==> src/rtl/dma_w_arbiter.sv <==
// rtl/dma_w_arbiter.sv - round-robin arbiter sharing one DMA write channel between write aligners
module dma_w_arbiter #(
    parameter int N_MASTERS = 2,
    parameter int ADDR_W    = 32,
    parameter int DATA_W    = 32,
    parameter int LEN_W     = 8
) (
    input  logic                             clk,
    input  logic                             rst,
    input  logic [N_MASTERS-1:0]             m_valid,
    input  logic [N_MASTERS*ADDR_W-1:0]      m_addr,
    input  logic [N_MASTERS*DATA_W-1:0]      m_wdata,
    input  logic [N_MASTERS*(DATA_W/8)-1:0]  m_wstrb,
    input  logic [N_MASTERS*LEN_W-1:0]       m_len,
    output logic [N_MASTERS-1:0]             m_ready,
    output logic                             dma_w_valid,
    output logic [ADDR_W-1:0]                dma_w_addr,
    output logic [DATA_W-1:0]                dma_w_wdata,
    output logic [DATA_W/8-1:0]              dma_w_wstrb,
    output logic [LEN_W-1:0]                 dma_w_len,
    input  logic                             dma_w_ready,
    output logic [N_MASTERS-1:0]             grant,
    output logic                             busy
);

    localparam int STRB_W = DATA_W / 8;
    localparam int IDX_W  = (N_MASTERS > 1) ? $clog2(N_MASTERS) : 1;

    typedef enum logic {
        IDLE,
        BURST
    } state_t;

    state_t                 state;
    logic [IDX_W-1:0]       rr_ptr;
    logic [IDX_W-1:0]       winner;
    logic [N_MASTERS-1:0]   grant_q;
    logic [LEN_W-1:0]       len_q;
    logic [LEN_W-1:0]       beat_cnt;

    logic [ADDR_W-1:0]      addr_a [N_MASTERS];
    logic [DATA_W-1:0]      data_a [N_MASTERS];
    logic [STRB_W-1:0]      strb_a [N_MASTERS];
    logic [LEN_W-1:0]       len_a  [N_MASTERS];

    for (genvar g = 0; g < N_MASTERS; g++) begin : g_unpack
        assign addr_a[g] = m_addr[g*ADDR_W +: ADDR_W];
        assign data_a[g] = m_wdata[g*DATA_W +: DATA_W];
        assign strb_a[g] = m_wstrb[g*STRB_W +: STRB_W];
        assign len_a[g]  = m_len[g*LEN_W +: LEN_W];
    end

    // Rotate requests so bit 0 is the rr_ptr master, then take the first set bit.
    logic [2*N_MASTERS-1:0] req_ext;
    logic [N_MASTERS-1:0]   req_rot;
    logic [IDX_W-1:0]       pick_off;
    logic                   pick_found;
    logic [IDX_W:0]         pick_sum;
    logic [IDX_W-1:0]       pick;

    assign req_ext = {m_valid, m_valid} >> rr_ptr;
    assign req_rot = req_ext[N_MASTERS-1:0];

    always_comb begin
        pick_off   = '0;
        pick_found = 1'b0;
        for (int i = 0; i < N_MASTERS; i++) begin
            if (!pick_found && req_rot[i]) begin
                pick_off   = IDX_W'(i);
                pick_found = 1'b1;
            end
        end
    end

    always_comb begin
        pick_sum = {1'b0, rr_ptr} + {1'b0, pick_off};
        if (pick_sum >= (IDX_W+1)'(N_MASTERS)) begin
            pick_sum = pick_sum - (IDX_W+1)'(N_MASTERS);
        end
        pick = pick_sum[IDX_W-1:0];
    end

    logic [IDX_W-1:0] next_ptr;
    assign next_ptr = (winner == IDX_W'(N_MASTERS-1)) ? '0 : winner + 1'b1;

    always_comb begin
        dma_w_valid = 1'b0;
        dma_w_addr  = '0;
        dma_w_wdata = '0;
        dma_w_wstrb = '0;
        dma_w_len   = '0;
        m_ready     = '0;
        if (state == BURST) begin
            dma_w_valid = m_valid[winner];
            dma_w_addr  = addr_a[winner];
            dma_w_wdata = data_a[winner];
            dma_w_wstrb = strb_a[winner];
            dma_w_len   = len_q;
            m_ready     = grant_q & {N_MASTERS{dma_w_ready}};
        end
    end

    assign grant = grant_q;
    assign busy  = (state == BURST);

    logic hs;
    assign hs = (state == BURST) && dma_w_valid && dma_w_ready;

    always_ff @(posedge clk or negedge rst) begin
        if (!rst) begin
            state    <= IDLE;
            rr_ptr   <= '0;
            winner   <= '0;
            grant_q  <= '0;
            len_q    <= '0;
            beat_cnt <= '0;
        end else begin
            case (state)
                IDLE: begin
                    if (|m_valid) begin
                        winner   <= pick;
                        grant_q  <= N_MASTERS'(1) << pick;
                        len_q    <= len_a[pick];
                        beat_cnt <= len_a[pick];
                        state    <= BURST;
                    end
                end
                BURST: begin
                    // Burst owner keeps the channel through valid gaps; only a handshake advances.
                    if (hs) begin
                        if (beat_cnt != '0) begin
                            beat_cnt <= beat_cnt - 1'b1;
                        end else begin
                            grant_q <= '0;
                            rr_ptr  <= next_ptr;
                            state   <= IDLE;
                        end
                    end
                end
                default: state <= IDLE;
            endcase
        end
    end

endmodule

==> config.mk <==
export PLATFORM = asap7
export DESIGN_NAME = dma_w_arbiter
export DESIGN_NICKNAME = d
export VERILOG_FILES = /design/src/rtl/dma_w_arbiter.sv
export SDC_FILE = /design/constraint.sdc
export NUM_CORES = 1
export LEC_CHECK = 0
export ABC_CLOCK_PERIOD_IN_PS = 220
export BUFFER_PORTS_ARGS = -buffer_cell BUFx2_ASAP7_75t_R
export CORE_UTILIZATION = 30
export CORNER = BC
export DETAILED_ROUTE_END_ITERATION = 8
export GPL_TIMING_DRIVEN = 1
export SYNTH_ARGS = -nofsm -noshare
export SYNTH_HDL_FRONTEND = slang
export SYNTH_SLANG_ARGS = --single-unit
==> constraint.sdc <==
# times in ps, capacitances in fF
create_clock -name clk -period 220 [get_ports clk]
set_clock_uncertainty 10 [all_clocks]
set_input_delay 44 -clock clk [delete_from_list [all_inputs] [get_ports clk]]
set_output_delay 44 -clock clk [all_outputs]
set_load 2 [all_outputs]
Word level (Yosys, flattened, before mapping). Cells that the tools add are included.

Bitwise operators: 5. Order comparisons: 4. Shift operators: 2. Multiplexer cells: 36. Add/subtract/negate cells: 4. Reductions and logical operators: 10. Equality and inequality tests: 4.

Operators with widths (count): $mux 32 (8); $mux 8 (7); $mux 4 (4); $pmux 8 s2 (1); $mux 1 (10); $reduce_and 3->1 (3); $mux 2 (4); $reduce_bool 8->1 (1); $sub 8x1->8 const B (1); $ge 2x2->1 const B (3); $ne 2x1->1 const B (2); $ne 2x2->1 const B (2); $not 1->2 (2); $pmux 2 s2 (1); $shr 4x1->2 (1); $logic_and 1x1->1 (3); $add 1x1->2 (1); $and 2x2->2 (1); $lt 1x2->1 const B (1); $not 1->1 (2); $pmux 1 s2 (1); $reduce_and 2->1 (1); $reduce_or 2->1 (1); $shl 1x1->2 const A (1); other kinds (3) (3).

Bits in registers: 21. Bits of input ports: 157. Output and inout port bits: 82.

Depth between registers and ports, before layout.
Depth in word-level cells: 14. Gate-level depth with buffers: 8. Depth with buffers taken out: 5.

Worst setup path after synthesis. No wires, ideal clock.

Path type: reg2out. From: register winner. To: output port dma_w_addr[12]. Arrival: 146.7 ps. Data required time: 166.0 ps. Buffers on the path: 3. Setup slack: 19.3 ps. Cell stages (with the launch flop): 7. Cells stage by stage: DFFASRHQNx1 > BUFx6f > BUFx2 > BUFx2 > AND2x2 > AO21x1 > AND2x2.

Cells in the longest elaborated chain, start to end: 5.

Ends and longest elaborated chain: from (decl) (line 36) `logic [IDX_W-1:0] winner;`; from (signal assigned) (line 121) `winner <= pick;`; $not 1->2 (implied by the code) (line 95) `dma_w_addr = addr_a[winner];`; $mux 32 (implied by the code) (3 in series) (line 95); $mux 32 (line 93) `if (state == BURST) begin`; to (decl) (line 17) `output logic [ADDR_W-1:0] dma_w_addr,`.

No other way between the ends. The select of a mux whose other input is x is not followed.

Worst setup path after layout.
From: register winner. To: output port dma_w_wstrb[3].

Cells in the longest elaborated chain, start to end: 5.

Ends and longest elaborated chain: $not 1->2 (implied by the code) (line 97) `dma_w_wstrb = strb_a[winner];`; $mux 4 (implied by the code) (3 in series) (line 97); $mux 4 (line 93); to (decl) (line 19) `output logic [DATA_W/8-1:0] dma_w_wstrb,`.

No other way between the ends. The select of a mux whose other input is x is not followed.

==> run_results.csv <==
group,metric,value,unit
detailed_routing,antenna_left,0,
power,power.internal,1.07,mW
critical_path,worst_path_most_repeated_cell,"AND2x2",
die,ios,239,
clock_tree,clk_latency,40,ps
min_path,hold_class,"input pin to async pin",
clock_tree,clock_sinks,21,
power,p_switching,0.638,mW
power,leakage,47.5,nW
critical_path,reg2reg_to,"beat_cnt[0]",
critical_path,worstSetupEndpointType,"primary output",
placement,post-place-ws,6.08,ps
placement,dp_hpwl,1160,um
critical_path,crit_slowest_cell,"DFFASRHQNx1",
sta,whs,0.120,ps
global_routing,overflow,0,
detailed_routing,routedWlPerCell,1.97,um
power,swShare,37.3,%
global_routing,grt_use_total,8.79,%
die,row_count,42,
sta,finalSetupViolations,76,
sta,fin_crit_sh,111,%
sta,setup_ws,-23.2,ps
logic_synthesis,yosysTopAreaCellShare,31.6,%
logic_synthesis,ys_seq_area_share,19.4,%
critical_path,arrival,189,ps
detailed_routing,via_count,4509,
power,clockPowerShare,4.9,%
critical_path,rr_startpoint,"winner",
detailed_routing,dr.pass1.iters,4,
critical_path,critical_path_peak_fanout,11,
power,pwr-share-seq,17.2,%
layout,area_growth,57.4,%
flow_run,cap_violations,0,
clock_tree,htree_levels,1,
placement,gp_congestion,0.610,
run_status,failed_checks,"negative setup slack",
sta,rsz0062_at_grt,"yes",
clock_tree,cts_buffers,3,
sta,hold_viol_final,0,
critical_path,r2r_slack,8,ps
clock_tree,root_buffer,"BUFx4",
run_status,outcome,"finished, violations left",
critical_path,reg2reg_depth,8,
logic_synthesis,synth_area_leaders,"AND2x2 32%, DFFASRHQNx1 19%, AO21x1 18%",
critical_path,crit_path_start_kind,"flip-flop",
critical_path,critPathRequiredTime,166,ps
clock_tree,clkTransAtPathRegs,18,ps
logic_synthesis,syn-cell-area,41.0,um2
detailed_routing,wl,1440,um
sta,layout_min_cycle_time,243,ps
die,initial_core_util,31.1,%
clock_tree,cts_tree,"built",
power,power,1.71,mW
logic_synthesis,synthCells,392,
critical_path,criticalPathCategory,"flip-flop to primary output",
critical_path,cp_cell_sequence,"BUFx3 -> BUFx12f -> AND2x2 -> AO21x1 -> AND2x2 -> BUFx2",
global_routing,grt_max_degree,48,
logic_synthesis,ys_types,29,
power,power_density,26500,nW/um2
layout,drive_gt1_share,68.3,%
sta,relSlewSlack,77.8,%
power,ir_worst_vdd,0.00689,V
logic_synthesis,yosysTopAreaCell,"AND2x2",
logic_synthesis,synth_seq_cells,21,
detailed_routing,drc,0,
global_routing,grt_pass1_vias,4147,
sta,max_freq,4110,MHz
layout,nets,802,
layout,diodes,0,
die,dieHeight,13.7,um
sta,tightest_slew,71.0,ps
logic_synthesis,avgSynthCellArea,0.104,um2
die,die_w,13.7,um
clock_tree,ctsHoldBuffers,0,
die,fp.dieArea,187,um2
placement,port_buffers,238,
critical_path,crit_path_max_incr_delay,47,ps
die,core_area,132,um2
clock_tree,ctsLongestPathBuffers,2,
power,comb_power_share,77.9,%
sta,final_max_slew_viol_count,0,
detailed_routing,via_per_inst,6.19,
detailed_routing,drtIter0Drc,98,
logic_synthesis,yosys_warnings,1,
global_routing,grt_pass1_wl,2190,um
## critical path, delay by kind of cell, from the launching register on
family | cells | cell delay (ps)
flops | 1 | 47
compound gates | 1 | 15
buf+inv | 3 | 51
simple gates | 2 | 31
## kinds of logic (layout without fill, tap and decap cells)
kind of cell             after synthesis  count (layout)  synth area share (%)
adder cells (fa/ha/maj)                2               2                 0.641
buffers and inverters                 54             286                  9.51
other                                  1              21                 0.107
AND/OR/NAND/NOR                      198             198                  42.8
flip-flops                            21              21                  19.4
AO/OA/AOI/OAI                        116             116                  27.6
## metrics by stage
step                      utilization [%]  TNS, ps  std cells  cell area [um2]
after global routing                 49.0    -1740        728             64.5
after floorplan                         -        0        412             41.8
after CTS                            47.6    -1221        727             62.7
final                                49.0    -1397        728             64.5
after global placement               45.9        0        717             60.4
after detailed placement             45.9        0        717             60.4
## Yosys cell counts
| cell type | number |
|---|---|
| AOI21x1 | 5 |
| AO21x2 | 1 |
| AO21x1 | 82 |
| AND2x4 | 2 |
| INVx2 | 2 |
| AO211x2 | 1 |
| DFFASRHQNx1 | 21 |
| OR4x1 | 1 |
| AND4x1 | 4 |
| BUFx3 | 2 |
| AOI22x1 | 1 |
| MAJx2 | 2 |
| NOR2x1 | 10 |
| OR3x1 | 3 |
| AO33x2 | 3 |
| NAND2x1 | 11 |
| OR2x2 | 2 |
| BUFx12f | 1 |
| AO32x1 | 4 |
| INVx1 | 18 |
| AND3x1 | 17 |
| AO22x2 | 2 |
| BUFx2 | 27 |
| AO221x1 | 1 |
| AND2x2 | 148 |
| TIEHIx1 | 1 |
| BUFx6f | 4 |
| OA21x2 | 11 |
| OAI21x1 | 5 |
## worst max-delay path by stage
stage	from	endpoint	slack [ps]
3_3_place_gp	winner	dma_w_addr[1]	9
2_1_floorplan	winner	dma_w_addr[12]	19
6_report	winner	dma_w_wstrb[3]	-23
4_1_cts	winner	dma_w_wdata[5]	-19
5_1_grt	winner	dma_w_wstrb[3]	-28
3_5_place_dp	winner	dma_w_wdata[10]	6
## layer usage
layer  GRT usage (%)  vias to the layer above  routed length [um]  share of wire (%)
M7                 0                        -                   0                  0
M6                 0                        0                   0                  0
M5              2.99                        2                  79                5.5
M4              3.66                      100                 178                 12
M3              16.1                      370                 621                 43
M2              20.3                     2263                 557                 39
M1                 -                     1774                   -                  -
## sequential cells by signal, summed over array words and instances, names as in the netlist
name      cells
beat_cnt      8
busy          1
grant         2
len_q         8
rr_ptr        1
winner        1
## power by group through the flow
stage	combinational, mW	sequential (mW)	clock [mW]
2_1_floorplan	0.873	0.290	0
3_3_place_gp	1.18	0.302	0
3_5_place_dp	1.18	0.302	0
4_1_cts	1.27	0.295	0.0840
5_1_grt	1.39	0.300	0.0876
6_report	1.33	0.295	0.0834
## layout by cell type (no fill, tap or decap)
cell and n:
AND3x1 17, INVx1 18, BUFx4 4, BUFx2 207, AO221x1 1, AO211x2 1
AO21x1 82, AO33x2 3, BUFx3 35, BUFx4f 2, OR2x2 2, AO32x1 4
AND4x1 4, BUFx6f 13, TIEHIx1 21, AND2x4 21, MAJx2 2, INVx6 1
BUFx12f 5, AOI21x1 5, NAND2x1 11, OAI21x1 5, AO22x2 2, DFFASRHQNx1 21
AO21x2 1, NOR2x1 10, OR3x1 3, OR4x1 1, AND2x2 129, AOI22x1 1
OA21x2 11, INVx3 1
## final cells by class
cell class / count / area [um2]
Tie cell: 21 / 0.919
Inverter: 20 / 0.977
Multi-Input combinational cell: 316 / 30.2
Timing Repair Buffer: 262 / 21.6
Fill cell: 729 / 67.2
Sequential cell: 21 / 7.96
Tap cell: 84 / 2.45
Clock buffer: 4 / 0.379
## repair_timing
action / in CTS / in global routing
gates cloned: 2 / 1
setup buffers: 4 / 0
resized for setup: 38 / 47
endpoints found under the setup margin: 71 / 77
pin swaps: 0 / 13
Note: power is estimated with default switching activity, not from simulation.
